The PDK used here is IHP SG13G2 with a modified .lib file: the timing, capacitance and power values were changed, while the .lef, .gds and wire RC files are unchanged. All results below are for the modified .lib, and differ from what the original PDK gives.

File: config.mk
export PLATFORM = ihp-sg13g2
export DESIGN_NAME = mac_sequencer
export DESIGN_NICKNAME = d
export VERILOG_FILES = /design/src/rtl/mac_sequencer_pkg.sv /design/src/rtl/mac_sequencer.sv
export SDC_FILE = /design/constraint.sdc
export NUM_CORES = 1
export LEC_CHECK = 0
export ABC_CLOCK_PERIOD_IN_PS = 1700
export BUFFER_PORTS_ARGS = -buffer_cell sg13g2_buf_2
export CAP_MARGIN = 20
export CORE_MARGIN = 22
export CORE_UTILIZATION = 35
export CTS_CLUSTER_SIZE = 8
export DETAILED_ROUTE_END_ITERATION = 8
export LIB_FILES = /design/modified/sg13g2_stdcell_typ_1p20V_25C.lib
export PLACE_DENSITY_LB_ADDON = 0.2
export SETUP_SLACK_MARGIN = 0.3
export SLEW_MARGIN = 10
export SYNTH_ARGS = -nofsm -noshare
export SYNTH_HDL_FRONTEND = slang
export SYNTH_SLANG_ARGS = --single-unit
export TNS_END_PERCENT = 10
File: constraint.sdc
create_clock -name clk -period 1.7 [get_ports clk]
set_clock_uncertainty 0.1 [all_clocks]
set_input_delay 0.17 -clock clk [delete_from_list [all_inputs] [get_ports clk]]
set_output_delay 0.17 -clock clk [all_outputs]
set_load 0.02 [all_outputs]
File: src/rtl/mac_sequencer_pkg.sv
// Shared fixed-point format and controller state type for the MAC sequencer.
package mac_sequencer_pkg;

   localparam int unsigned Q_INT   = 8;
   localparam int unsigned Q_FRAC  = 8;
   localparam int unsigned Q_DEPTH = Q_INT + Q_FRAC;

   typedef logic signed [Q_INT-1:-Q_FRAC] q_t;

   typedef enum logic [1:0] {
      StIdle,
      StRun,
      StDrain,
      StOut
   } mac_seq_state_e;

endpackage

File: src/rtl/mac_sequencer.sv
// Steps an external MacUnit through one dot product, reading x/w from 1-cycle RAMs,
// and hands the saturated sum out on a valid/ready port.
module mac_sequencer
   import mac_sequencer_pkg::*;
#(
   parameter int unsigned ADDR_W = 10,
   parameter int unsigned LEN_W  = 10
) (
   input  logic               clk,
   input  logic               rst_n,
   input  logic               start,
   input  logic               abort,
   input  logic [LEN_W-1:0]   len,
   input  logic [ADDR_W-1:0]  x_base,
   input  logic [ADDR_W-1:0]  w_base,
   output logic               busy,
   output logic               mem_rd_en,
   output logic [ADDR_W-1:0]  x_addr,
   output logic [ADDR_W-1:0]  w_addr,
   output logic               mac_acc_loopback,
   output logic               mac_acc_update,
   input  logic [Q_DEPTH-1:0] mac_in,
   output logic [Q_DEPTH-1:0] result,
   output logic               result_valid,
   input  logic               result_ready,
   output logic               done
);

   mac_seq_state_e    state_q, state_d;
   logic [LEN_W-1:0]  idx_q, idx_d;
   logic [LEN_W-1:0]  len_q, len_d;
   logic [ADDR_W-1:0] xb_q, xb_d;
   logic [ADDR_W-1:0] wb_q, wb_d;
   logic              valid_q, valid_d;
   logic              loop_q, loop_d;
   q_t                result_q, result_d;

   always_ff @(posedge clk or negedge rst_n) begin
      if (!rst_n) begin
         state_q  <= StIdle;
         idx_q    <= '0;
         len_q    <= '0;
         xb_q     <= '0;
         wb_q     <= '0;
         valid_q  <= 1'b0;
         loop_q   <= 1'b0;
         result_q <= '0;
      end else begin
         state_q  <= state_d;
         idx_q    <= idx_d;
         len_q    <= len_d;
         xb_q     <= xb_d;
         wb_q     <= wb_d;
         valid_q  <= valid_d;
         loop_q   <= loop_d;
         result_q <= result_d;
      end
   end

   always_comb begin
      state_d      = state_q;
      idx_d        = idx_q;
      len_d        = len_q;
      xb_d         = xb_q;
      wb_d         = wb_q;
      valid_d      = 1'b0;
      loop_d       = 1'b0;
      result_d     = result_q;
      mem_rd_en    = 1'b0;
      x_addr       = '0;
      w_addr       = '0;
      result_valid = 1'b0;
      done         = 1'b0;

      unique case (state_q)
         StIdle: begin
            if (start && !abort) begin
               if (len != '0) begin
                  len_d   = len;
                  xb_d    = x_base;
                  wb_d    = w_base;
                  idx_d   = '0;
                  state_d = StRun;
               end else begin
                  result_d = '0;
                  state_d  = StOut;
               end
            end
         end
         StRun: begin
            mem_rd_en = 1'b1;
            x_addr    = xb_q + ADDR_W'(idx_q);
            w_addr    = wb_q + ADDR_W'(idx_q);
            // Element 0 must not fold in whatever the MacUnit accumulator still holds.
            valid_d   = 1'b1;
            loop_d    = (idx_q != '0);
            if (idx_q == len_q - LEN_W'(1)) begin
               state_d = StDrain;
            end else begin
               idx_d = idx_q + LEN_W'(1);
            end
            if (abort) begin
               valid_d = 1'b0;
               loop_d  = 1'b0;
               state_d = StIdle;
            end
         end
         StDrain: begin
            if (abort) begin
               state_d = StIdle;
            end else begin
               result_d = q_t'(mac_in);
               state_d  = StOut;
            end
         end
         StOut: begin
            result_valid = 1'b1;
            if (abort) begin
               state_d = StIdle;
            end else if (result_ready) begin
               done    = 1'b1;
               state_d = StIdle;
            end
         end
         default: state_d = StIdle;
      endcase
   end

   assign busy             = (state_q != StIdle);
   assign mac_acc_update   = valid_q;
   assign mac_acc_loopback = loop_q;
   assign result           = result_q;

endmodule

File: ihp-sg13g2_excerpts/config.mk
# Excerpt of ihp-sg13g2/config.mk
# A value set with ?= is a default, which the design's own settings replace.
export DONT_USE_CELLS += \
sg13g2_lgcp_1 \
sg13g2_sighold \
sg13g2_slgcp_1 \
sg13g2_dfrbp_2
export IO_PLACER_V ?= Metal2
export IO_PLACER_H ?= Metal3
export CORE_MARGIN ?= 17.5
export PLACE_DENSITY ?= 0.65
export MIN_ROUTING_LAYER    ?= Metal2
export MAX_ROUTING_LAYER    ?= Metal5
File: ihp-sg13g2_excerpts/tech.lef
# Excerpt of ihp-sg13g2/lef/sg13g2_tech.lef
LAYER Metal2
  TYPE ROUTING ;
  DIRECTION VERTICAL ;
  PITCH 0.48 ;
  WIDTH 0.20 ;
END Metal2
LAYER Metal3
  TYPE ROUTING ;
  DIRECTION HORIZONTAL ;
  PITCH 0.42 ;
  WIDTH 0.20 ;
END Metal3
LAYER Metal4
  TYPE ROUTING ;
  DIRECTION VERTICAL ;
  PITCH 0.48 ;
  WIDTH 0.20 ;
END Metal4
LAYER Metal5
  TYPE ROUTING ;
  DIRECTION HORIZONTAL ;
  PITCH 0.42 ;
  WIDTH 0.20 ;
END Metal5
# Excerpt of ihp-sg13g2/lef/sg13g2_stdcell.lef
SITE CoreSite
  CLASS CORE ;
  SIZE 0.48 BY 3.78 ;
END CoreSite
File: ihp-sg13g2_excerpts/setRC.tcl
# Excerpt of ihp-sg13g2/setRC.tcl
# kohm/um and pF/um, for estimates until the routed wires are extracted.
set_layer_rc -layer Metal2 -resistance 2.53519E-03 -capacitance 1.69121E-04
set_layer_rc -layer Metal3 -resistance 1.54329E-03 -capacitance 1.82832E-04
set_layer_rc -layer Metal4 -resistance 6.31424E-04 -capacitance 1.66454E-04
set_layer_rc -layer Metal5 -resistance 6.84051E-04 -capacitance 8.57431E-05
set_wire_rc -signal -resistance 2.07259E-03 -capacitance 1.73072E-04
set_wire_rc -clock -resistance 2.48603E-03 -capacitance 1.44812E-04
File: ihp-sg13g2_excerpts/modified/cells.lib
/* Modified .lib (not the original IHP SG13G2 values) */
/* Excerpt of the modified library that the flow read. Cells: for some kinds of gate, the type with
   the most instances after synthesis (run 1). Some cells of the worst setup path after layout (run
   1) are included. Delay tables are given for some arcs of that path, cut to the rows and columns
   near its slews and loads. Where several tables fit an arc's edges, the slowest sets its delay;
   tables that set no delay on this path are left out. Further tables are examples, with their first
   few index points only. Other cells, attributes and tables are omitted. */
/* /design/modified/sg13g2_stdcell_typ_1p20V_25C.lib (modified) */
library (sg13g2_stdcell_typ_1p20V_25C) {
  delay_model : table_lookup;
  capacitive_load_unit (1,pf);
  leakage_power_unit : "1pW";
  time_unit : "1ns";
  voltage_unit : "1V";
  nom_voltage : 1.2;
  power_lut_template (POWER_7x7ds1) {
    variable_1 : input_transition_time;
    variable_2 : total_output_net_capacitance;
  }
  lu_table_template (TIMING_DELAY_7x7ds1) {
    variable_1 : input_net_transition;
    variable_2 : total_output_net_capacitance;
  }
  power_lut_template (passive_POWER_7x1ds1) {
    variable_1 : input_transition_time;
  }
  cell (sg13g2_a21oi_1) {
    area : 9.072;
    cell_leakage_power : 232.388;
    pin (Y) {
      direction : "output";
      function : "!((A1*A2)+B1)";
    }
    pin (A1) {
      direction : "input";
      capacitance : 0.00310434;
    }
    pin (A2) {
      direction : "input";
      capacitance : 0.00314097;
    }
    pin (B1) {
      direction : "input";
      capacitance : 0.00296464;
    }
  }
  cell (sg13g2_a221oi_1) {
    area : 14.5152;
    pin (Y) {
      direction : "output";
      function : "!((A1*A2)+(B1*B2)+C1)";
      timing () {
        related_pin : "B1";
        timing_sense : negative_unate;
        timing_type : combinational;
        when : "(A1 * !A2 * B2 * !C1)";
        cell_rise (TIMING_DELAY_7x7ds1) {
          index_1 ("0.0186, 0.0966");
          index_2 ("0.001, 0.0234");
          values ( \
            "0.110705, 0.343629", \
            "0.141642, 0.378102" \
          );
        }
      }
    }
    pin (A1) {
      direction : "input";
      capacitance : 0.00305555;
    }
    pin (A2) {
      direction : "input";
      capacitance : 0.00309254;
    }
    pin (B1) {
      direction : "input";
      capacitance : 0.00301227;
    }
    pin (B2) {
      direction : "input";
      capacitance : 0.00311121;
    }
    pin (C1) {
      direction : "input";
      capacitance : 0.00294158;
    }
  }
  cell (sg13g2_and2_1) {
    area : 9.072;
    cell_leakage_power : 188.526;
    pin (X) {
      direction : "output";
      function : "(A*B)";
      timing () {
        related_pin : "A";
        timing_sense : positive_unate;
        timing_type : combinational;
        cell_rise (TIMING_DELAY_7x7ds1) {
          index_1 ("0.0186, 0.0966, 0.174");
          index_2 ("0.001, 0.0234, 0.039");
          values ( \
            "0.0669605, 0.136433, 0.180573", \
            "0.0994721, 0.169927, 0.213991", \
            "0.120807, 0.192097, 0.236388" \
          );
        }
      }
    }
    pin (A) {
      direction : "input";
      capacitance : 0.0020849;
    }
    pin (B) {
      direction : "input";
      capacitance : 0.00207962;
    }
  }
  cell (sg13g2_buf_1) {
    area : 7.2576;
    cell_leakage_power : 234.975;
    pin (X) {
      direction : "output";
      function : "A";
    }
    pin (A) {
      direction : "input";
      capacitance : 0.00151647;
    }
  }
  cell (sg13g2_buf_2) {
    area : 9.072;
    pin (X) {
      direction : "output";
      function : "A";
      timing () {
        related_pin : "A";
        timing_sense : positive_unate;
        timing_type : combinational;
        cell_fall (TIMING_DELAY_7x7ds1) {
          index_1 ("0.0186, 0.0966");
          index_2 ("0.001, 0.0468");
          values ( \
            "0.0610477, 0.122568", \
            "0.0973287, 0.160149" \
          );
        }
      }
    }
    pin (A) {
      direction : "input";
      capacitance : 0.0017549;
    }
  }
  cell (sg13g2_dfrbpq_1) {
    area : 48.9888;
    cell_leakage_power : 842.351;
    pin (Q) {
      direction : "output";
      function : "IQ";
    }
    pin (CLK) {
      direction : "input";
      capacitance : 0.00271429;
      internal_power () {
        rise_power (passive_POWER_7x1ds1) {
          index_1 ("0.0186, 0.0966");
          values ( \
            "0.0196633, 0.0189757" \
          );
        }
      }
    }
    pin (D) {
      direction : "input";
      capacitance : 0.00139123;
    }
    pin (RESET_B) {
      direction : "input";
      capacitance : 0.00498493;
    }
    ff (IQ,IQN) {
      clear : "RESET_B'";
      clocked_on : "CLK";
      next_state : "D";
    }
  }
  cell (sg13g2_dfrbpq_2) {
    area : 50.8032;
    pin (Q) {
      direction : "output";
      function : "IQ";
      timing () {
        related_pin : "CLK";
        timing_sense : non_unate;
        timing_type : rising_edge;
        cell_fall (TIMING_DELAY_7x7ds1) {
          index_1 ("0.0186, 0.0966");
          index_2 ("0.001, 0.0468");
          values ( \
            "0.118425, 0.16271", \
            "0.145105, 0.189339" \
          );
        }
      }
    }
    pin (CLK) {
      direction : "input";
      capacitance : 0.00272348;
    }
    pin (D) {
      direction : "input";
      capacitance : 0.00139481;
    }
    pin (RESET_B) {
      direction : "input";
      capacitance : 0.00502811;
    }
    ff (IQ,IQN) {
      clear : "RESET_B'";
      clocked_on : "CLK";
      next_state : "D";
    }
  }
  cell (sg13g2_inv_1) {
    area : 5.4432;
    cell_leakage_power : 137.347;
    pin (Y) {
      direction : "output";
      function : "!(A)";
      timing () {
        related_pin : "A";
        timing_sense : negative_unate;
        timing_type : combinational;
        cell_rise (TIMING_DELAY_7x7ds1) {
          index_1 ("0.0186, 0.0966");
          index_2 ("0.001, 0.0234, 0.039");
          values ( \
            "0.0215929, 0.0891417, 0.134544", \
            "0.0418251, 0.133748, 0.180959" \
          );
        }
      }
    }
    pin (A) {
      direction : "input";
      capacitance : 0.00240866;
    }
  }
  cell (sg13g2_mux2_1) {
    area : 18.144;
    cell_leakage_power : 426.166;
    pin (X) {
      direction : "output";
      function : "(!S*A0)+(S*A1)";
      internal_power () {
        related_pin : "S";
        rise_power (POWER_7x7ds1) {
          index_1 ("0.0186, 0.0966, 0.174");
          index_2 ("0.001, 0.0234, 0.039");
          values ( \
            "0.0137059, 0.0142806, 0.0143222", \
            "0.013568, 0.0141136, 0.0142017", \
            "0.0135209, 0.0139595, 0.0140526" \
          );
        }
      }
    }
    pin (A0) {
      direction : "input";
      capacitance : 0.00222444;
    }
    pin (A1) {
      direction : "input";
      capacitance : 0.00230769;
    }
    pin (S) {
      direction : "input";
      capacitance : 0.00404025;
    }
  }
  cell (sg13g2_mux2_2) {
    area : 19.9584;
    pin (X) {
      direction : "output";
      function : "(!S*A0)+(S*A1)";
      timing () {
        related_pin : "S";
        timing_sense : negative_unate;
        timing_type : combinational;
        when : "(A0 * !A1)";
        cell_fall (TIMING_DELAY_7x7ds1) {
          index_1 ("0.0966, 0.174");
          index_2 ("0.001, 0.0468");
          values ( \
            "0.141121, 0.198679", \
            "0.156676, 0.214091" \
          );
        }
      }
    }
    pin (A0) {
      direction : "input";
      capacitance : 0.00221766;
    }
    pin (A1) {
      direction : "input";
      capacitance : 0.00230022;
    }
    pin (S) {
      direction : "input";
      capacitance : 0.00403374;
    }
  }
  cell (sg13g2_nand3_1) {
    area : 9.072;
    cell_leakage_power : 126.418;
    pin (Y) {
      direction : "output";
      function : "!(A*B*C)";
      timing () {
        related_pin : "A";
        timing_sense : negative_unate;
        timing_type : combinational;
        cell_rise (TIMING_DELAY_7x7ds1) {
          index_1 ("0.0186, 0.0966");
          index_2 ("0.001, 0.0234");
          values ( \
            "0.0181892, 0.0634649", \
            "0.0349989, 0.0939813" \
          );
        }
      }
    }
    pin (A) {
      direction : "input";
      capacitance : 0.00279338;
    }
    pin (B) {
      direction : "input";
      capacitance : 0.00291921;
    }
    pin (C) {
      direction : "input";
      capacitance : 0.00288979;
    }
  }
  cell (sg13g2_nor2_1) {
    area : 7.2576;
    cell_leakage_power : 160.872;
    pin (Y) {
      direction : "output";
      function : "!(A+B)";
      internal_power () {
        related_pin : "B";
        rise_power (POWER_7x7ds1) {
          index_1 ("0.0186, 0.0966");
          index_2 ("0.001, 0.0234");
          values ( \
            "0.00264085, 0.00313479", \
            "0.00254223, 0.00283533" \
          );
        }
      }
    }
    pin (A) {
      direction : "input";
      capacitance : 0.00249336;
    }
    pin (B) {
      direction : "input";
      capacitance : 0.00239363;
    }
  }
  cell (sg13g2_nor2_2) {
    area : 10.8864;
    pin (Y) {
      direction : "output";
      function : "!(A+B)";
      timing () {
        related_pin : "B";
        timing_sense : negative_unate;
        timing_type : combinational;
        cell_rise (TIMING_DELAY_7x7ds1) {
          index_1 ("0.0186, 0.0966, 0.174");
          index_2 ("0.001, 0.0234");
          values ( \
            "0.0248487, 0.0794538", \
            "0.0412679, 0.106594", \
            "0.0497168, 0.12929" \
          );
        }
      }
    }
    pin (A) {
      direction : "input";
      capacitance : 0.00475872;
    }
    pin (B) {
      direction : "input";
      capacitance : 0.00459554;
    }
  }
  cell (sg13g2_o21ai_1) {
    area : 9.072;
    cell_leakage_power : 202.624;
    pin (Y) {
      direction : "output";
      function : "!((A1+A2)*B1)";
      timing () {
        related_pin : "A1";
        timing_sense : negative_unate;
        timing_type : combinational;
        cell_fall (TIMING_DELAY_7x7ds1) {
          index_1 ("0.0186, 0.0966");
          index_2 ("0.001, 0.0234, 0.039");
          values ( \
            "0.047733, 0.145626, 0.212279", \
            "0.0754086, 0.181852, 0.248987" \
          );
        }
      }
    }
    pin (A1) {
      direction : "input";
      capacitance : 0.00316926;
    }
    pin (A2) {
      direction : "input";
      capacitance : 0.00314016;
    }
    pin (B1) {
      direction : "input";
      capacitance : 0.00301705;
    }
  }
  cell (sg13g2_or2_1) {
    area : 9.072;
    cell_leakage_power : 178.087;
    pin (X) {
      direction : "output";
      function : "(A+B)";
      timing () {
        related_pin : "A";
        timing_sense : positive_unate;
        timing_type : combinational;
        cell_rise (TIMING_DELAY_7x7ds1) {
          index_1 ("0.0186, 0.0966, 0.174");
          index_2 ("0.001, 0.0234");
          values ( \
            "0.0597487, 0.129681", \
            "0.0991422, 0.16963", \
            "0.124547, 0.195956" \
          );
        }
      }
    }
    pin (A) {
      direction : "input";
      capacitance : 0.00224656;
    }
    pin (B) {
      direction : "input";
      capacitance : 0.00209038;
    }
  }
  cell (sg13g2_xnor2_1) {
    area : 14.5152;
    cell_leakage_power : 473.284;
    pin (Y) {
      direction : "output";
      function : "!(A^B)";
      timing () {
        related_pin : "A";
        timing_sense : non_unate;
        timing_type : combinational;
        cell_rise (TIMING_DELAY_7x7ds1) {
          index_1 ("0.0186, 0.0966");
          index_2 ("0.001, 0.0234");
          values ( \
            "0.0369893, 0.126762", \
            "0.0557177, 0.148636" \
          );
        }
      }
    }
    pin (A) {
      direction : "input";
      capacitance : 0.00511583;
    }
    pin (B) {
      direction : "input";
      capacitance : 0.00463036;
    }
  }
}
The following results are with the modified .lib, not the original.
# [Cells and area after synthesis (run 1), for the excerpt's cell types]
[synth_cell_usage] lib_cell="dfrbpq_1" count=60 total_area_um2=2939.3
[synth_cell_usage] lib_cell="nor2_1" count=59 total_area_um2=428.2
[synth_cell_usage] lib_cell="o21ai_1" count=38 total_area_um2=344.7
[synth_cell_usage] lib_cell="mux2_1" count=32 total_area_um2=580.6
[synth_cell_usage] lib_cell="buf_1" count=30 total_area_um2=217.7
[synth_cell_usage] lib_cell="inv_1" count=30 total_area_um2=163.3
[synth_cell_usage] lib_cell="nand3_1" count=29 total_area_um2=263.1
[synth_cell_usage] lib_cell="xnor2_1" count=28 total_area_um2=406.4
[synth_cell_usage] lib_cell="and2_1" count=18 total_area_um2=163.3
[synth_cell_usage] lib_cell="a21oi_1" count=11 total_area_um2=99.8
[synth_cell_usage] lib_cell="a221oi_1" count=7 total_area_um2=101.6
[synth_cell_usage] lib_cell="or2_1" count=6 total_area_um2=54.4
[synth_cell_usage] lib_cell="mux2_2" count=4 total_area_um2=79.8
[synth_cell_usage] lib_cell="buf_2" count=2 total_area_um2=18.1
[synth_cell_usage] lib_cell="nor2_2" count=1 total_area_um2=10.9
[synth_cell_usage] lib_cell="types not in the excerpt (19)" count=131 total_area_um2=1496.6
[synth_cell_usage] lib_cell="all cells" count=486 total_area_um2=7368.0

# [Slew, load and delay along the final worst setup path (run 1)]
# With extracted wires. A load is pins plus wire; the timer also models wire resistance, so a delay can differ from the table's value at that load.
[layout_path_start] path_type="reg2out" launch_clock_arrival_ns=0.2475
[layout_arcs] lib_cell="dfrbpq_2" arc="CLK->Q" edge_in_out="rise->fall" input_wire_delay_ns=0.0000 input_transition_ns=0.0247 fanout=5 load_cap_pF=0.0163 arc_delay_ns=0.1352 t_out_ns=0.3827
[layout_arcs] lib_cell="buf_2" arc="A->X" edge_in_out="fall->fall" input_wire_delay_ns=0.0001 input_transition_ns=0.0269 fanout=3 load_cap_pF=0.0184 arc_delay_ns=0.0883 t_out_ns=0.4711
[layout_arcs] lib_cell="nor2_2" arc="B->Y" edge_in_out="fall->rise" input_wire_delay_ns=0.0001 input_transition_ns=0.0401 fanout=3 load_cap_pF=0.0101 arc_delay_ns=0.0528 t_out_ns=0.5240
[layout_arcs] lib_cell="o21ai_1" arc="A1->Y" edge_in_out="rise->fall" input_wire_delay_ns=0.0001 input_transition_ns=0.0484 fanout=1 load_cap_pF=0.0071 arc_delay_ns=0.0857 t_out_ns=0.6098
[layout_arcs] lib_cell="a221oi_1" arc="B1->Y" edge_in_out="fall->rise" input_wire_delay_ns=0.0001 input_transition_ns=0.0638 fanout=2 load_cap_pF=0.0084 arc_delay_ns=0.2063 t_out_ns=0.8162
[layout_arcs] lib_cell="o21ai_1" arc="A2->Y" edge_in_out="rise->fall" input_wire_delay_ns=0.0001 input_transition_ns=0.1953 fanout=2 load_cap_pF=0.0146 arc_delay_ns=0.1590 t_out_ns=0.9753
[layout_arcs] lib_cell="a21o_2" arc="A2->X" edge_in_out="fall->fall" input_wire_delay_ns=0.0004 input_transition_ns=0.1173 fanout=3 load_cap_pF=0.0191 arc_delay_ns=0.2259 t_out_ns=1.2016
[layout_arcs] lib_cell="o21ai_1" arc="A2->Y" edge_in_out="fall->rise" input_wire_delay_ns=0.0004 input_transition_ns=0.0622 fanout=1 load_cap_pF=0.0094 arc_delay_ns=0.1391 t_out_ns=1.3410
[layout_arcs] lib_cell="mux2_2" arc="S->X" edge_in_out="rise->fall" input_wire_delay_ns=0.0002 input_transition_ns=0.1308 fanout=1 load_cap_pF=0.0075 arc_delay_ns=0.1561 t_out_ns=1.4973
[layout_arcs] lib_cell="buf_8" arc="A->X" edge_in_out="fall->fall" input_wire_delay_ns=0.0001 input_transition_ns=0.0312 fanout=1 load_cap_pF=0.0238 arc_delay_ns=0.0770 t_out_ns=1.5744
[layout_path_end] arrival_ns=1.5747 required_time_ns=1.4300 path_slack_ns=-0.1447

The following results are with the modified .lib, not the original.
==> run summary, run 1 <==
Status - finished, violations left
Failing checks - max-fanout violations, negative setup slack
Pwr Total - 8.583 mW
Pins Over Slew Limit - 0
Remaining antenna violation count after routing - 0
Largest net degree at the start of global routing - 17
Seq/Total Area, Yosys - 0.3989
Average size of a mapped cell - 15.16 sq um
Peak VDD IR - 0.009896 V
CP cell instances - buf_2 -> nor2_2 -> o21ai_1 -> a221oi_1 -> o21ai_1 -> a21o_2 -> o21ai_1 -> mux2_2 -> buf_8
DIE WIDTH - 189.1 microns
First-pass GRT wire length - 26020 microns
Cells after Synth - 486
Critical path type - reg2out
Pins over their fanout limit - 1
Largest area contributor in the synthesized netlist - dfrbpq_1
Worst EP required - 1430 ps
Worst hold slack - 30.16 ps
Clk sinks - 60
Clock Pin Slew Worst Setup and Hold Paths - 20 ps
Layout cell share with drive strength beyond 1 - 0.2523
Yosys warns - 1
Row count - 38
Finish-stage setup viols - 6
CP startpoint kind - flip-flop
CTS Buf Count - 17
Grt total ovfl - 0
Period utilization - 1.085
Unique masters post-synth - 34
Slowest cell on crit path - a21o_2
Worst Hold Class - in2async
Port bufs - 92
Final HPWL DP - 12770 microns
CP arrival - 1570 ps
DR vias - 3790
Initial DRC count - 149
Cell area power density - 867.8 nW/um^2
First-pass DRT Iterations - 4
Leakage - 1466 nW
Longest Clk Path Bufs - 2
Most common cell in the netlist - dfrbpq_1
# DRC - 0
CTS root buf - buf_8
Tmin final - 1845 ps
Final WS setup - -144.7 ps
Crit-path most repeated cell - o21ai_1
Max incr delay on CP - 230 ps
H-tree levels - 4
CP Capture Type - output pin
Die area - 35760 sq um
Final Hold Viols - 0
Final net count - 707
Worst slew margin - 0.9021
Post-Route WL - 16640 microns
RSZ-0062 raised after global routing - true
Initial Utilization - 0.3539
Placer Congestion - 0.5021
Tot GR Track Use - 0.06405
Share of the synthesized area in the top cell type - 0.3989
Die height - 189.1 microns
Worst-Margin Slew - 245.5 ps
Vias in the first global route - 4001
Clock latency on the worst-skew pair - 250 ps
Multi-input combinational cell area - 3716 sq um
Area growth from synthesis to layout - 34.23%
Yosys reg bits - 60
Diodes inserted - 0
Crit-path max FO - 5
CTS tree - built
Synthesized cell area - 7368 sq um
Initial antenna violation count - 0
Top FF cell, synth - dfrbpq_1
Core Box Area - 20820 sq um
Routed vias/inst - 5.760
Avg WL per Cell - 25.28 microns
CP bufs+invs - 2
Fillers - 1239
Family with the most delay on the worst path - compound AO/OA/AOI/OAI gates
Max-cap violation count - 0
Max Fclk - 542.1 MHz
Reg area - 2957 sq um
IO Pins - 93
Net Count, Synth - 537
Largest cells by area after synthesis - dfrbpq_1 40%, mux2_1 7.9%, nor2_1 5.8%, xnor2_1 5.5%, o21ai_1 4.7%
Synth top cells by count - 60 x dfrbpq_1, 59 x nor2_1, 38 x o21ai_1
Well Taps - 0
[worst register-to-register path, stage by stage (launching register included)]
cell,delay (ps)
dfrbpq_2,140
or4_1,250
nor2_2,60
mux2_1,120
a221oi_1,190
nand4_1,230
buf_2,170
nor2b_2,70
o21ai_1,100
[placed cells by master, fill, tap and decap left out, drive strengths merged]
cell type,n
and2,18
nand2,25
dlygate4sd3,47
or4,1
or3,3
nor2,60
a21o,12
a221oi,7
o21ai,38
inv,31
xnor2,28
nand4,6
nand3,29
nor4,12
dfrbpq,60
a22oi,7
or2,6
xor2,6
nand2b,7
nor3,14
a21oi,13
buf,179
and3,3
nor2b,9
mux2,36
and4,1
[final timing paths]
path | from | endpoint | slack [ps] | cells past startpoint
setup / recovery | idx_q[1] | x_addr[9] | -140 | 9
hold / removal | rst_n | len_q[0] | 30 | 1
setup reg to reg | len_q[2] | idx_q[3] | 170 | 8
hold reg to reg | xb_q[9] | xb_q[9] | 120 | 1
max in group asynchronous | rst_n | xb_q[9] | 1000 | 3
min in group clk | result_ready | state_q[1] | 90 | 4
[layer usage]
metal	share of wire	track usage	routed length (microns)
Metal2	0.58	0.1719	9583
Metal3	0.40	0.09288	6637
Metal4	0.025	0.0007514	413
Metal5	0	0	0
[logic make-up (layout without fill, tap and decap cells)]
logic type,count (synthesis),after routing,share of synthesized area
AOI/OAI and AO/OA,77,77,0.1095
xor gates and xnor gates,34,34,0.06698
buffers and inverters,85,257,0.1076
DFF,60,60,0.3989
muxes,36,36,0.08964
and+or+nand+nor,194,194,0.2273
[sequential cells by signal, summed over array words and instances, names as in the netlist]
register	cells
result	16
idx_q	10
len_q	10
wb_q	10
xb_q	10
state_q	2
mac_acc_loopback	1
mac_acc_update	1
[per-stage QoR]
stage / std cells / TNS, ps / setup slack (ps) / utilization / cell area [sq um]
CTS: 654 / -603.7 / -125.8 / 0.4681 / 9747
floorplan: 486 / 0 / 255.7 / - / 7372
detailed placement: 573 / 0 / 103.7 / 0.3818 / 7951
finish: 658 / -576.2 / -144.7 / 0.4750 / 9890
global route: 658 / -1558 / -250.6 / 0.4750 / 9890
global placement: 573 / 0 / 115.5 / 0.3818 / 7951
[power by group]
part / switching (mW) / internal (mW)
logic: 0.697 / 1.06
clock network: 0.466 / 2.16
registers: 0.158 / 4.04
total: 1.32 / 7.26
[cell type report]
class	instances	share of cell area
Clock buffer	21	0.08164
Timing Repair Buffer	205	0.2264
Sequential cell	60	0.2990
Multi-Input combinational cell	341	0.3757
Inverter	31	0.01724
[what timing repair did]
item                       4_1_cts  5_1_grt
hold endpoints to repair        47        0
hold buffers                    47        0
setup buffers                   13        4
setup endpoints to repair       25       47
pin swaps                       26       17
resized for setup               26       18
cloned                           0        0
Note: power is estimated with default switching activity, not from simulation.
==> run 2: changes to the inputs <==
- ABC_CLOCK_PERIOD_IN_PS: 1700 -> 1950
- BUFFER_PORTS_ARGS: -buffer_cell sg13g2_buf_2 -> unset
- DONT_BUFFER_PORTS: unset -> 1
- clock period: 1.7 -> 1.95 ns (I/O delays scaled with it)
The following results are with the modified .lib, not the original.
==> run summary, run 2 (synthesis results as in run 1) <==
Metal3 GRT Util - 0.09163
CTS root buf - buf_8
Finish-stage setup viols - 0
Worst EP required - 1650 ps
Period utilization - 0.9410
Initial antenna violation count - 0
FF-to-FF path depth - 7
H-tree levels - 4
Most frequent cells in the layout - 56 x buf_1, 53 x nor2_1, 52 x dfrbpq_1
Well Taps - 0
Avg WL per Cell - 29.44 microns
Tot GR Track Use - 0.06181
Failing checks - max-fanout violations
Area growth from synthesis to layout - 21.03%
Reg2reg setup slack - 300 ps
Post-Route WL - 16660 microns
Cell area power density - 811.1 nW/um^2
Non-Filler Instances - 566
Grt total ovfl - 0
Clk sinks - 60
Worst R2R End - idx_q[8]
Crit-path max FO - 4
First-pass GRT wire length - 24530 microns
IO Pins - 93
Routed vias/inst - 6.150
Post-Place Worst Slack - 341.5 ps
Net Sw Frac - 0.1559
Port bufs - 0
Final WS setup - 115.1 ps
Longest Clk Path Bufs - 2
GR peak layer - Metal2
Pins over their fanout limit - 1
CP arrival - 1540 ps
Pins Over Slew Limit - 0
Worst slew margin - 0.9034
Crit path launch - xb_q[1]
Row count - 38
Die height - 189.1 microns
Max Fclk - 545.0 MHz
DP Cell Count - 466
Number of flip-flops in the largest register - 16
Worst Hold Class - in2reg
Peak VDD IR - 0.008679 V
Final net count - 615
Initial DRC count - 154
Tmin final - 1835 ps
Part of the power in registers - 0.511
Final design area excluding fillers - 8918 sq um
Max-cap violation count - 0
Core Box Area - 20820 sq um
Clk pwr share - 0.316
Initial Utilization - 0.3539
Metal2 WL - 9524 microns
# DRC - 0
Metal4 Routed Length - 270 microns
CP Capture Type - output pin
Metal2 usage - 0.1641
Clock latency on the worst-skew pair - 240 ps
Reg-to-reg critical path startpoint - len_q[0]
Routed wl Metal3 - 6868 microns
Critical path type - reg2out
GR Util Metal4 - 0
DR vias - 3481
CTS tree - built
Placer Congestion - 0.5021
Logic pwr share - 0.173
Worst setup path endpoint - x_addr[9]
Final HPWL DP - 11690 microns
Status - finished, violations left
Psw - 1.128 mW
Remaining antenna violation count after routing - 0
Int Pwr - 6.104 mW
DIE WIDTH - 189.1 microns
Final core utilization - 0.4283
Worst-Margin Slew - 242.2 ps
Fillers - 1283
Largest net degree at the start of global routing - 38
CTS Buf Count - 17
First-pass DRT Iterations - 4
RSZ-0062 raised after global routing - true
Placed cell areas - 6995 sq um
Commonest non-fill, non-tap cell in the layout - buf_1
Final Hold Viols - 0
Leakage - 1550 nW
Vias in the first global route - 3539
Diodes inserted - 0
Clock Pin Slew Worst Setup and Hold Paths - 20 ps
CP startpoint kind - flip-flop
Layout cell share with drive strength beyond 1 - 0.1025
Die area - 35760 sq um
-- run 2: cell count changes in the layout (fill, tap and decap cells not counted), sizes merged --
| cell | previous run | this run |
|---|---|---|
| buf | 179 | 85 |
| dlygate4sd3 | 47 | 49 |
-- run 2: metrics by stage --
stage | power [mW] | hold slack [ps] | TNS [ps]
floorplan | 4.738 | 112.7 | 0
global placement | 4.728 | 120.7 | 0
detailed placement | 4.742 | 120.7 | 0
CTS | 7.177 | 18.38 | 0
global route | 7.461 | 30.54 | -90.70
finish | 7.234 | 24.90 | 0
-- run 2: final cells by class --
class                           count  area [sq um]  area share
Sequential cell                    60          2954      0.3312
Clock buffer                       21         807.4     0.09054
Multi-Input combinational cell    341          3678      0.4124
Timing Repair Buffer              113          1308      0.1467
Inverter                           31         170.6     0.01913
-- run 2: worst min path at each step --
stage	from	endpoint	slack, ps	depth (start not counted)
finish	result_ready	state_q[1]	20	3
global route	result_ready	state_q[1]	30	3
CTS	result_ready	state_q[1]	20	3
detailed placement	wb_q[9]	wb_q[9]	120	1
global placement	wb_q[9]	wb_q[9]	120	1
floorplan	wb_q[6]	wb_q[6]	110	1
-- run 2: metal layers --
metal	part of all wire	up-vias
Metal1	-	1835
Metal2	0.57	1596
Metal3	0.41	50
Metal4	0.016	0
Metal5	0	-
-- run 2: power by group through the flow --
stage / clock network [mW] / registers, mW / logic, mW
finish: 2.28 / 3.70 / 1.25
global route: 2.36 / 3.72 / 1.37
CTS: 2.31 / 3.70 / 1.17
detailed placement: 0 / 3.71 / 1.03
global placement: 0 / 3.70 / 1.03
floorplan: 0 / 3.60 / 1.14
-- run 2: critical path, stage by stage (launching register included) --
cell      delay [ps]
dfrbpq_2         140
a22oi_1          160
o21ai_1          110
a221oi_1         210
o21ai_1          170
a21o_2           210
o21ai_1          120
mux2_2           170
-- run 2: timing repair --
action / 4_1_cts / 5_1_grt
hold buffers: 49 / 0
setup buffers: 6 / 13
gates cloned: 0 / 0
endpoints found under the setup margin: 9 / 21
pin swaps: 10 / 26
endpoints found under the hold margin: 87 / 0
gates resized for setup: 4 / 23
==> run 3: changes to the inputs <==
- CELL_PAD_IN_SITES_DETAIL_PLACEMENT: unset -> 2
- CELL_PAD_IN_SITES_GLOBAL_PLACEMENT: unset -> 2
The following results are with the modified .lib, not the original.
==> run summary, run 3 (synthesis results as in run 1) <==
Well Taps - 0
Hold path cells - 3
CTS root buf - buf_8
Die height - 189.1 microns
Post-Route WL - 18460 microns
Max Fclk - 523.9 MHz
Longest Clk Path Bufs - 2
Max-cap violation count - 0
CTS tree - built
Remaining antenna violation count after routing - 0
Placer Congestion - 0.5112
Number of flip-flops in the largest register - 16
Pins Over Slew Limit - 0
Most frequent cells in the layout - 53 x dfrbpq_1, 50 x dlygate4sd3_1, 49 x nor2_1
Crit-path max FO - 4
# DRC - 0
Final HPWL DP - 13000 microns
FF-to-FF path depth - 10
CTS Buf Count - 17
Initial DRC count - 168
RSZ-0062 raised after global routing - true
Fillers - 1371
Commonest non-fill, non-tap cell in the layout - dfrbpq_1
First-pass DRT Iterations - 4
Port bufs - 0
Initial Utilization - 0.3539
Avg WL per Cell - 33.26 microns
Critical path type - reg2out
First-pass GRT wire length - 28500 microns
Final net count - 604
Diodes inserted - 0
Clk sinks - 60
Worst Hold Class - in2reg
Routed vias/inst - 6.223
Initial antenna violation count - 0
Reg2reg setup slack - 340 ps
CP startpoint kind - flip-flop
Leakage - 1540 nW
Clock latency on the worst-skew pair - 240 ps
DIE WIDTH - 189.1 microns
Grt total ovfl - 0
Die area - 35760 sq um
Final design area excluding fillers - 8856 sq um
Worst-Margin Slew - 658.4 ps
Vias in the first global route - 3849
Area growth from synthesis to layout - 20.19%
Final core utilization - 0.4253
Period utilization - 0.9788
Finish-stage setup viols - 0
Peak VDD IR - 0.03144 V
Layout cell share with drive strength beyond 1 - 0.1153
Placed cell areas - 7002 sq um
Clock Pin Slew Worst Setup and Hold Paths - 20 ps
Status - finished, violations left
DR vias - 3454
Largest net degree at the start of global routing - 61
CP Capture Type - output pin
Setup tns final - 0 ps
Row count - 38
H-tree levels - 4
Tmin final - 1909 ps
Worst EP required - 1650 ps
Tot GR Track Use - 0.07056
Pins over their fanout limit - 4
Failing checks - max-fanout violations
Worst slew margin - 0.7374
Cell area power density - 823.6 nW/um^2
CP arrival - 1610 ps
Core Box Area - 20820 sq um
Final Hold Viols - 0
IO Pins - 93
[run 3: cell count changes in the layout (fill, tap and decap cells not counted), sizes merged]
cell | before | now
dlygate4sd3 | 49 | 50
buf | 85 | 73
[run 3: timing repair]
action / 4_1_cts / 5_1_grt
setup buffers: 13 / 4
gates resized for setup: 6 / 26
hold buffers: 47 / 3
pin swaps: 10 / 19
endpoints found under the setup margin: 15 / 26
endpoints found under the hold margin: 110 / 20
[run 3: worst paths after layout]
path                              start    endpoint
min in group asynchronous         rst_n     wb_q[8]
setup / recovery               idx_q[1]   w_addr[7]
setup reg to reg               idx_q[0]    idx_q[1]
hold / removal             result_ready  state_q[1]
hold reg to reg                 xb_q[9]     xb_q[9]
max in group asynchronous         rst_n   result[6]
[run 3: worst max-delay path, stage by stage, from the launching register on]
cell and delay, ps:
dfrbpq_2 140, buf_2 80, a22oi_1 130, buf_2 120, nor2_2 30, a221oi_1 150, buf_2 120, o21ai_1 90
a21o_2 220, a21o_1 150, a21oi_2 140
[run 3: report_power, final]
group	switching [mW]	internal (mW)
Sequential	0.179	3.52
Clock	0.423	1.88
Combinational	0.582	0.711
[run 3: per-layer routing]
metal / wire length, microns / track usage / vias up
Metal3: 7538 / 0.1037 / 21
Metal4: 146 / 0 / 0
Metal2: 10780 / 0.1885 / 1621
Metal1: - / - / 1812
Metal5: 0 / 0 / -
[run 3: final cells by class]
class | instances | area [sq um] | share of cell area
flip-flops and latches | 60 | 2952 | 0.3333
inverters | 31 | 170.6 | 0.01926
clock buffers | 21 | 807.4 | 0.09117
multi-input cells | 341 | 3694 | 0.4171
repair buffers | 102 | 1232 | 0.1391
[run 3: stage by stage]
step	power (mW)	setup slack (ps)	instances	hold slack (ps)
final	7.294	41.26	555	27.63
after global placement	4.740	309.5	467	120.2
after floorplan	4.738	437.6	486	112.7
after global routing	7.534	-79.30	555	27.43
after CTS	7.242	91.33	548	-53.38
after detailed placement	4.776	250.6	467	124.2
